[src/rtl/chip8_pkg.sv]
// CHIP-8 sprite draw: shared screen geometry, request bundle and FSM states.
package chip8_pkg;

  localparam int SCR_W  = 64;
  localparam int SCR_H  = 32;
  localparam int COL_W  = $clog2(SCR_W);
  localparam int ROW_W  = $clog2(SCR_H);
  localparam int MEM_AW = 12;

  typedef enum logic [1:0] {
    IDLE,
    FETCH,
    WRITE,
    DONE
  } draw_state_t;

  typedef struct packed {
    logic [COL_W-1:0]  x0;
    logic [ROW_W-1:0]  y0;
    logic [3:0]        n;
    logic [MEM_AW-1:0] base;
  } draw_req_t;

endpackage

[src/rtl/chip8_sprite_mask.sv]
// Places a sprite byte at column x0 of a 64-bit row (bit 63 = column 0).
// With clip set, pixels past the right edge are dropped instead of wrapped.
module chip8_sprite_mask
  import chip8_pkg::*;
(
  input  logic [7:0]       data,
  input  logic [COL_W-1:0] x0,
  input  logic             clip,
  output logic [SCR_W-1:0] mask
);

  logic [SCR_W-1:0]   row;
  logic [2*SCR_W-1:0] dbl;

  assign row = {data, {(SCR_W-8){1'b0}}};
  assign dbl = {row, row} >> x0;

  always_comb begin
    mask = dbl[SCR_W-1:0];
    if (clip) mask = row >> x0;
  end

endmodule

[src/rtl/chip8_sprite_draw.sv]
// DXYN draw engine: one RAM fetch + one framebuffer row RMW per sprite row.
// Define CHIP8_SPRITE_CLIP_EN to clip at screen edges instead of wrapping.
module chip8_sprite_draw
  import chip8_pkg::*;
(
  input  logic              clk,
  input  logic              rst,
  input  logic              start,
  input  logic [7:0]        x,
  input  logic [7:0]        y,
  input  logic [3:0]        n,
  input  logic [MEM_AW-1:0] i_addr,
  output logic              busy,
  output logic              done,
  output logic              collision,
  output logic [MEM_AW-1:0] mem_addr,
  input  logic [7:0]        mem_din,
  output logic [ROW_W-1:0]  fb_addr,
  input  logic [SCR_W-1:0]  fb_rdata,
  output logic [SCR_W-1:0]  fb_wdata,
  output logic              fb_we
);

  draw_state_t      state, state_nx;
  draw_req_t        req;
  logic [3:0]       r;
  logic [3:0]       r_inc;
  logic             coll_q;
  logic             clip;
  logic             row_ok;
  logic [ROW_W:0]   row_sum;
  logic [SCR_W-1:0] mask;
  logic             unused_hi;

`ifdef CHIP8_SPRITE_CLIP_EN
  assign clip = 1'b1;
`else
  assign clip = 1'b0;
`endif

  assign unused_hi = ^{x[7:COL_W], y[7:ROW_W]};

  assign r_inc    = r + 4'd1;
  assign row_sum  = {1'b0, req.y0} + {{(ROW_W-3){1'b0}}, r};
  assign row_ok   = ~(clip & row_sum[ROW_W]);
  assign mem_addr = req.base + {{(MEM_AW-4){1'b0}}, r};
  assign fb_addr  = row_sum[ROW_W-1:0];

  chip8_sprite_mask u_mask (
    .data (mem_din),
    .x0   (req.x0),
    .clip (clip),
    .mask (mask)
  );

  always_ff @(posedge clk) begin
    if (rst) begin
      state  <= IDLE;
      req    <= '0;
      r      <= '0;
      coll_q <= 1'b0;
    end else begin
      state <= state_nx;
      if (state == IDLE && start) begin
        req.x0   <= x[COL_W-1:0];
        req.y0   <= y[ROW_W-1:0];
        req.n    <= n;
        req.base <= i_addr;
        r        <= '0;
        coll_q   <= 1'b0;
      end else if (state == WRITE) begin
        r <= r_inc;
        if (row_ok) coll_q <= coll_q | (|(fb_rdata & mask));
      end
    end
  end

  always_comb begin
    state_nx = state;
    unique case (state)
      IDLE:  if (start) state_nx = (n == 4'd0) ? DONE : FETCH;
      FETCH: state_nx = WRITE;
      WRITE: state_nx = (r_inc == req.n) ? DONE : FETCH;
      DONE:  state_nx = IDLE;
      default: state_nx = IDLE;
    endcase
  end

  always_comb begin
    busy     = (state != IDLE);
    done     = (state == DONE);
    fb_we    = (state == WRITE) & row_ok;
    fb_wdata = '0;
    if (state == WRITE) fb_wdata = fb_rdata ^ mask;
  end

  assign collision = coll_q;

endmodule

[config.mk]
export PLATFORM = ihp-sg13g2
export DESIGN_NAME = chip8_sprite_draw
export DESIGN_NICKNAME = d
export VERILOG_FILES = /design/src/rtl/chip8_pkg.sv /design/src/rtl/chip8_sprite_mask.sv /design/src/rtl/chip8_sprite_draw.sv
export SDC_FILE = /design/constraint.sdc
export NUM_CORES = 1
export LEC_CHECK = 0
export ABC_CLOCK_PERIOD_IN_PS = 1500
export CORE_MARGIN = 20
export CORE_UTILIZATION = 39
export DETAILED_ROUTE_END_ITERATION = 12
export DONT_BUFFER_PORTS = 1
export PLACE_DENSITY = 0.59
export SLEW_MARGIN = 20
export SYNTH_ARGS = -nofsm -noshare
export SYNTH_HDL_FRONTEND = slang
export SYNTH_HIERARCHICAL = 1
export SYNTH_SLANG_ARGS = --single-unit
[constraint.sdc]
create_clock -name clk -period 1.5 [get_ports clk]
set_input_delay 0.075 -clock clk [delete_from_list [all_inputs] [get_ports clk]]
set_output_delay 0.075 -clock clk [all_outputs]
set_load 0.03 [all_outputs]
Word level (Yosys, flattened, before mapping)

Cells that the tools add are included.

Flip-flop bits (word level): 34
Input port bits: 107
Output and inout port bits: 85
Logic and storage cells: 30

$add $sub $neg: 3
Eq/ne operators: 5
Shift operators: 1
Muxes and demuxes: 5
Bitwise operators: 3
Reductions and logical operators: 6

Operators with widths:

| cell                                                                  | count |
|---|---|
| 128-bit by 6-bit >> shifter with 64-bit output                        | 1 |
| 64-bit bitwise AND                                                    | 1 |
| 64-bit 2-to-1 mux                                                     | 1 |
| 64-bit OR reduction                                                   | 1 |
| 64-bit bitwise XOR                                                    | 1 |
| 12-bit by 4-bit adder with 12-bit output                              | 1 |
| 2-bit one-hot mux with 4 select lines                                 | 1 |
| 2-bit 2-to-1 mux                                                      | 3 |
| 5-bit by 4-bit adder with 5-bit output                                | 1 |
| 4-bit by 1-bit adder with 4-bit output, second input constant         | 1 |
| 2-bit equality test, second input constant                            | 2 |
| 4-bit equality test                                                   | 1 |
| 4-bit logical NOT                                                     | 1 |
| 2-bit by 1-bit equality test with 1-bit output, second input constant | 1 |
| 2-bit logical NOT                                                     | 1 |
| 2-bit inequality test, second input constant                          | 1 |
| 2-bit nonzero test                                                    | 1 |
| 2-bit OR reduction                                                    | 1 |
| 1-bit logical AND                                                     | 1 |
| 1-bit bitwise OR                                                      | 1 |

Depth between registers and ports, before layout

Gate-level depths: netlist of run 1.

Word-level depth: 4
Mapped depth: 12
Gate-level depth less buffers: 9

Modules after synthesis

The synthesis of run 1 kept the hierarchy.

Modules (own cells, without submodules):

| module            | times used | cells each | area each (sq um) |
|---|---|---|---|
| chip8_sprite_draw | 1          | 417        | 5,480.0 |
| chip8_sprite_mask | 1          | 200        | 2,202.4 |

Worst setup path before layout of run 1

OpenSTA, ideal clock, no wires.

Path kind: register to register
From: register, netlist name req[21]
To: register coll_q (netlist: collision)
Library setup time: 135 ps
Arrival time: 1,469 ps
Data required time: 1,365 ps
Path slack: -104 ps
Cell stages (with the launch flop): 11
Cell sequence: dfrbpq_1 buf_16 mux2_2 mux2_1 a221oi_1 nor3_1 a22oi_1 nand4_1 nor4_1 a21o_1 a221oi_1

Word-level cells in the longest chain between the ends: 4

RTL lines:

| item                                           | line                    | RTL |
|---|---|---|
| 128-bit by 6-bit >> shifter with 64-bit output | chip8_sprite_mask.sv:16 | `assign dbl = {row, row} >> x0;` |
| named net mask[5]                              | chip8_sprite_draw.sv:32 | `logic [SCR_W-1:0] mask;` |
| 64-bit bitwise AND                             | chip8_sprite_draw.sv:73 | `if (row_ok) coll_q <= coll_q \| (\|(fb_rdata & mask));` |
| 64-bit OR reduction                            | chip8_sprite_draw.sv:73 |  |
| 1-bit bitwise OR                               | chip8_sprite_draw.sv:73 |  |
| end signal, assigned                           | chip8_sprite_draw.sv:73 |  |
| end, declared                                  | chip8_sprite_draw.sv:28 | `logic coll_q;` |

The timed path passes the listed nets, and every way through them passes these cells.
A chain may end at the register's enable or synchronous reset.

Worst setup path after layout of run 1

From: register, netlist name req[21]
To: register coll_q (netlist: collision)

Word-level cells in the longest chain between the ends: 4

RTL lines:

| item                                           | line |
|---|---|
| 128-bit by 6-bit >> shifter with 64-bit output | chip8_sprite_mask.sv:16 |
| named net mask[1]                              | chip8_sprite_draw.sv:32 |
| 64-bit bitwise AND                             | chip8_sprite_draw.sv:73 |
| 64-bit OR reduction                            | chip8_sprite_draw.sv:73 |
| 1-bit bitwise OR                               | chip8_sprite_draw.sv:73 |

The timed path passes the listed nets, and every way through them passes these cells.

==> flow_metrics.tcl, run 1 <==
set metrics [dict create \
    synthCells 617 \
    drv_slew 0 \
    finalSetupViolations 57 \
    netSwitchingFraction_pct 27.3 \
    die_w_um 180 \
    top_level_ports 192 \
    min_from "x[1]" \
    grt_max_degree 25 \
    ys_seq_area_share_pct 21.7 \
    antenna_found_initial 0 \
    cap_viol_max_count 0 \
    cts_made_buffers 9 \
    worstSetupPathType "reg2reg" \
    crit_path_max_fanout 6 \
    slowest_delay_ns 0.25 \
    core_mm2 0.0191 \
    ant_nets 0 \
    synth_top_area_share_pct 21.7 \
    status "finished, violations left" \
    synth.distinct_cells 36 \
    yosysWarnings 4 \
    reg2reg_depth 11 \
    num-fill-cells 1016 \
    clockRootBuffer "buf_8" \
    clkSlewWorstSetupHoldPaths_ns 0.03 \
    insertion_delay_ns 0.17 \
    vdd_ir_drop_max_mv 12.4 \
    placed_area_mm2 0.0104 \
    yosys.area.top_type "dfrbpq_1" \
    ff2ff_setup_slack_ns -0.27 \
    end_kind "flip-flop" \
    comb_power_share_pct 34.4 \
    grtUsageTotal_pct 10.6 \
    p_leak_nw 541 \
    num_tap_cells 0 \
    ys_ff_latch 34 \
    fin_crit_ns 1.77 \
    dr_total_vias 5471 \
    start_util_pct 40.3 \
    pwr-share-seq_pct 42.5 \
    ys_top_cells_by_area "dfrbpq_1, xnor2_1, nor2_1, nand2_1, a22oi_1" \
    crit_slowest_cell "mux4_1" \
    cts_tree "built" \
    routed_wl_um 27100 \
    path_cells "buf_8 -> mux2_2 -> mux4_1 -> a21oi_2 -> buf_1 -> nor2_2 -> a22oi_1 -> nand4_1 -> nor4_2 -> a21o_1 -> a221oi_1" \
    dieArea_mm2 0.0325 \
    io_buffers 0 \
    crit_path_start "req[21]$_SDFFE_PP0P_" \
    via_per_inst 5.93 \
    dp_slack_ns -0.414 \
    netlist_area_mm2 0.00768 \
    gp_congestion 0.681 \
    grt_pass1_vias 5271 \
    worstPathArrival_ns 1.80 \
    htreeDepth 3 \
    rsz0062_at_grt "yes" \
    fin_crit_sh_pct 118 \
    worst_setup_path_start_kind "flip-flop" \
    stdcell_area_mm2 0.0121 \
    worst_pin_slew_ns 0.350 \
    internal-power_mw 2.27 \
    cp.required_ns 1.54 \
    wl_per_cell_um 29.4 \
    antenna_cells 0 \
    syn_avg_cell_area_um2 12.5 \
    p_sw_mw 0.852 \
    fmax_mhz 566 \
    overflow 0 \
    hold_viol 0 \
    die_h_um 180 \
    cts.path.max_buffers 2 \
    slew_headroom_pct 86.0 \
    clkPwrFrac_pct 23.1 \
    nNetsFinal 1025 \
    hold_path.class "in2reg" \
    synth_ff_type "dfrbpq_1" \
    p_per_area_mw_per_mm2 258 \
    fanout_violations 0 \
    drt-initial-drc-count 360 \
    core.rowCount 36 \
    drtPass1Iterations 5 \
    cts.sinks 34 \
    layout-drive-gt1-share_pct 32.0 \
    fin_ws_ns -0.266 \
    hold_ws_ns 0.0155 \
    regToRegStartpoint "req[21]$_SDFFE_PP0P_" \
    finalClockSkew_ns 0.00194 \
    area_delta_synth_final_pct 57.3 \
    failed_checks "negative setup slack" \
    drc 0 \
    r2r-end "collision$_SDFFE_PP0P_" \
    dp_hpwl_um 21700 \
    cp-endpoint "collision$_SDFFE_PP0P_" \
    final_util_pct 63.4 \
    grt_pass1_wl_um 39100 \
]
-- power by group through the flow --
stage	clock (mW)	sequential, mW	combinational (mW)
floorplan	0	1.32	0.532
global placement	0	1.33	0.835
detailed placement	0	1.33	0.849
CTS	0.731	1.33	0.999
global route	0.773	1.33	1.14
finish	0.719	1.33	1.07
-- through the flow --
stage          power, mW  std cells  TNS [ns]
2_1_floorplan       1.85        651    -0.104
3_3_place_gp        2.17        846    -0.659
3_5_place_dp        2.18        846     -1.46
4_1_cts             3.06        908     -3.50
5_1_grt             3.24        922    -10.57
6_report            3.12        922     -5.17
-- synthesized netlist by cell type (6+ instances only) --
cell,number
a21oi_1,38
a22oi_1,43
and2_1,19
buf_1,24
dfrbpq_1,34
inv_1,13
mux2_1,14
mux2_2,6
mux4_1,6
nand2_1,84
nand2b_1,9
nand3_1,13
nand4_1,14
nor2_1,120
nor2b_1,6
nor3_1,16
nor4_1,7
o21ai_1,19
xnor2_1,81
xor2_1,12
-- registers in the layout, indices dropped and copies added, names as in the netlist --
signal and cells:
req 27, r 4, collision 1, state 2
-- critical path: cells and delay by family (launching register included) --
kind / cells / cell delay [ns]
compound gates: 4 / 0.45
mux: 2 / 0.44
simple gates: 3 / 0.33
buf+inv: 2 / 0.21
flops: 1 / 0.21
-- cells by family (layout without fill, tap and decap cells) --
family / count (synthesis) / after routing / synth area share, %
compound gates: 108 / 108 / 14.2
xor+xnor: 93 / 93 / 17.6
buf+inv: 52 / 323 / 6.54
flops: 34 / 34 / 21.7
mux: 26 / 26 / 7.84
other cells: 2 / 36 / 0.189
simple gates: 302 / 302 / 32.0
-- cells in the final DEF, fill, tap and decap left out, drive strengths merged, types with 14 or more instances in the layout --
cell / synthesis / final
inv: 16 / 22
buf: 36 / 275
mux2: 20 / 20
o21ai: 19 / 19
dfrbpq: 34 / 34
nand4: 14 / 14
nor3: 16 / 16
a21oi: 39 / 39
nor2: 120 / 120
tiehi: 1 / 34
and2: 19 / 19
dlygate4sd3: 0 / 26
nand2: 84 / 84
a22oi: 43 / 43
xnor2: 81 / 81
-- layer usage --
| metal | routed length [µm] | track usage (%) |
|---|---|---|
| Metal5 | 0 | 0 |
| Metal2 | 13500 | 26.4 |
| Metal4 | 1600 | 0.178 |
| Metal3 | 11900 | 16.9 |
-- final cells by class --
cell class                      instances  area [µm²]  area share (%)
Clock inverter                          6        32.7           0.270
Timing Repair Buffer                  292        3800            31.4
Clock buffer                            9         212            1.76
Multi-Input combinational cell        529        6010            49.7
Sequential cell                        34        1670            13.8
Tie cell                               36         261            2.16
Inverter                               16        96.2           0.795
-- what timing repair did --
item | 4_1_cts | 5_1_grt
resized for setup | 135 | 59
setup endpoints to repair | 67 | 92
pin swaps | 58 | 55
hold buffers | 25 | 1
hold endpoints to repair | 34 | 1
setup buffers | 41 | 16
-- how the worst min path moves through the flow --
stage,to,slack (ns),cells past startpoint
final,req[22]$_SDFFE_PP0P_,0.02,2
after global routing,req[19]$_SDFFE_PP0P_,0.01,2
after CTS,req[20]$_SDFFE_PP0P_,0.005,2
after detailed placement,req[16]$_SDFFE_PP0P_,0.14,1
after global placement,req[12]$_SDFFE_PP0P_,0.14,1
after floorplan,collision$_SDFFE_PP0P_,0.16,1
Note: power is estimated with default switching activity, not from simulation.
==> run 2: changes to the inputs <==
--- a/config.mk
+++ b/config.mk
@@ -10,6 +10,7 @@
 export CORE_UTILIZATION = 39
 export DETAILED_ROUTE_END_ITERATION = 12
 export DONT_BUFFER_PORTS = 1
+export GPL_TIMING_DRIVEN = 0
 export PLACE_DENSITY = 0.59
 export SLEW_MARGIN = 20
 export SYNTH_ARGS = -nofsm -noshare
==> run 2 against run 1 <==
Effect of this change:
- the run still ends with negative setup slack unresolved
- sequential power about the same
- final area fell by 19%
- final cell count shrank 18%
- power is 6.6% lower
- die area unchanged
- via count is 13% lower
- fmax is 10% lower
- first-iteration DRC count down 14%
- wire length down 9.9%
- highest routed layer is now Metal5
==> flow_metrics.tcl, run 2 (same netlist as run 1, synthesis figures left out) <==
set metrics [dict create \
    status "finished, violations left" \
    failed_checks "negative setup slack" \
    clkSlewWorstSetupHoldPaths_ns 0.03 \
    routed_wl_um 24400 \
    area_delta_synth_final_pct 26.7 \
    htreeDepth 3 \
    crit_slowest_cell "mux4_1" \
    multi_input_area_mm2 0.00600 \
    layout-drive-gt1-share_pct 26.6 \
    clockRootBuffer "buf_8" \
    top_usage_layer "Metal2" \
    fin_crit_sh_pct 131 \
    dp_hpwl_um 20100 \
    dr_total_vias 4739 \
    worstPathArrival_ns 2.00 \
    slowest_delay_ns 0.28 \
    hold_viol 0 \
    largest_reg_flops 27 \
    finalClockSkew_ns 0.00212 \
    fin_crit_ns 1.97 \
    fin_ws_ns -0.467 \
    top_level_ports 192 \
    worstSetupPathType "reg2reg" \
    path_cells "buf_1 -> mux2_2 -> mux4_1 -> a22oi_1 -> buf_1 -> nor2_2 -> a22oi_1 -> nand4_1 -> nor4_2 -> a21o_1 -> a221oi_1" \
    start_util_pct 40.3 \
    grt_max_degree 9 \
    fanout_violations 0 \
    drv_slew 0 \
    slew_headroom_pct 86.3 \
    p_total_mw 2.91 \
    dieArea_mm2 0.0325 \
    p_per_area_mw_per_mm2 299 \
    most-common-layout-cells "nor2_2, xnor2_1, nand2_1" \
    vdd_ir_drop_max_mv 4.51 \
    crit_path_max_fanout 5 \
    gp_congestion 0.666 \
    via_per_inst 6.28 \
    grt_pass1_vias 4618 \
    core.rowCount 36 \
    num-fill-cells 1194 \
    drc 0 \
    wl_per_cell_um 32.3 \
    die_w_um 180 \
    grt_pass1_wl_um 34700 \
    grt_use_metal3_pct 16.4 \
    cts.path.max_buffers 2 \
    tns_ns -4.92 \
    io_buffers 0 \
    p_leak_nw 628 \
    antenna_cells 0 \
    grtUsageTotal_pct 9.42 \
    hold_path.class "in2reg" \
    seqCellArea_mm2 0.00167 \
    ant_nets 0 \
    num_tap_cells 0 \
    regMostFlops "req" \
    insertion_delay_ns 0.17 \
    cts_tree "built" \
    cap_viol_max_count 0 \
    die_h_um 180 \
    worst_setup_path_start_kind "flip-flop" \
    grtUsagemetal2_pct 21.7 \
    worst_pin_slew_ns 0.343 \
    nNetsFinal 858 \
    cp.required_ns 1.54 \
    top_regs "req x27, r x4, state x2" \
    end_kind "flip-flop" \
    drtPass1Iterations 4 \
    grt_use_metal4_pct 0.137 \
    overflow 0 \
    mostFrequentLayoutCell "nor2_2" \
    rsz0062_at_grt "yes" \
    core_mm2 0.0191 \
    fmax_mhz 508 \
    drt-initial-drc-count 309 \
    cts.sinks 34 \
    cts_made_buffers 9 \
    antenna_found_initial 0 \
    finalSetupViolations 47 \
]
[run 2: repair_timing]
item / in CTS / in global routing
hold buffers: 2 / 0
endpoints found under the setup margin: 74 / 73
setup buffers: 26 / 35
gates resized for setup: 143 / 53
pin swaps: 62 / 79
gates cloned: 0 / 0
endpoints found under the hold margin: 2 / 0
[run 2: stage by stage]
stage | setup WS (ns) | utilization, % | instance area (µm²) | hold WS, ns | instances
2_1_floorplan | -0.104 | - | 7930 | 0.161 | 651
3_3_place_gp | -0.537 | 41.6 | 7930 | 0.166 | 651
3_5_place_dp | -1.02 | 42.8 | 8170 | 0.169 | 684
4_1_cts | -0.346 | 48.6 | 9270 | 0.000297 | 725
5_1_grt | -0.505 | 51.0 | 9740 | 0.00157 | 755
6_report | -0.467 | 51.0 | 9740 | 0.0121 | 755
[run 2: area by class of cell]
cell class,instances,area share [%]
buffer,34,4.01
clock buffer,9,2.18
clock inverter,6,0.335
inverter,16,1.01
multi-input combinational,529,61.6
sequential,34,17.2
tie,36,2.68
timing repair buffer,91,11.0
[run 2: critical path, delay by kind of cell, from the launching register on]
family / cells / cell delay [ns]
muxes: 2 / 0.49
AOI/OAI and AO/OA: 4 / 0.46
and+or+nand+nor: 3 / 0.46
DFF: 1 / 0.22
buffers and inverters: 2 / 0.21
[run 2: power by group]
group	internal [mW]	total, mW	switching (mW)
registers	1.29	1.32	0.0322
logic	0.357	0.871	0.514
clock network	0.452	0.719	0.267
total	2.10	2.91	0.813
[run 2: path summary, 6_finish.rpt]
check	startpoint	to	slack, ns	depth (start not counted)
setup reg to reg	req[21]$_SDFFE_PP0P_	collision$_SDFFE_PP0P_	-0.47	11
hold reg to reg	req[9]$_SDFFE_PP0P_	req[9]$_SDFFE_PP0P_	0.29	2
setup / recovery	req[21]$_SDFFE_PP0P_	collision$_SDFFE_PP0P_	-0.47	11
hold / removal	i_addr[10]	req[10]$_SDFFE_PP0P_	0.01	2
[run 2: layer usage]
layer	share of wire, %	vias up	wire (µm)
Metal1	-	2366	-
Metal2	48	2214	11700
Metal3	48	155	11700
Metal4	3.7	4	899
Metal5	0.12	-	29
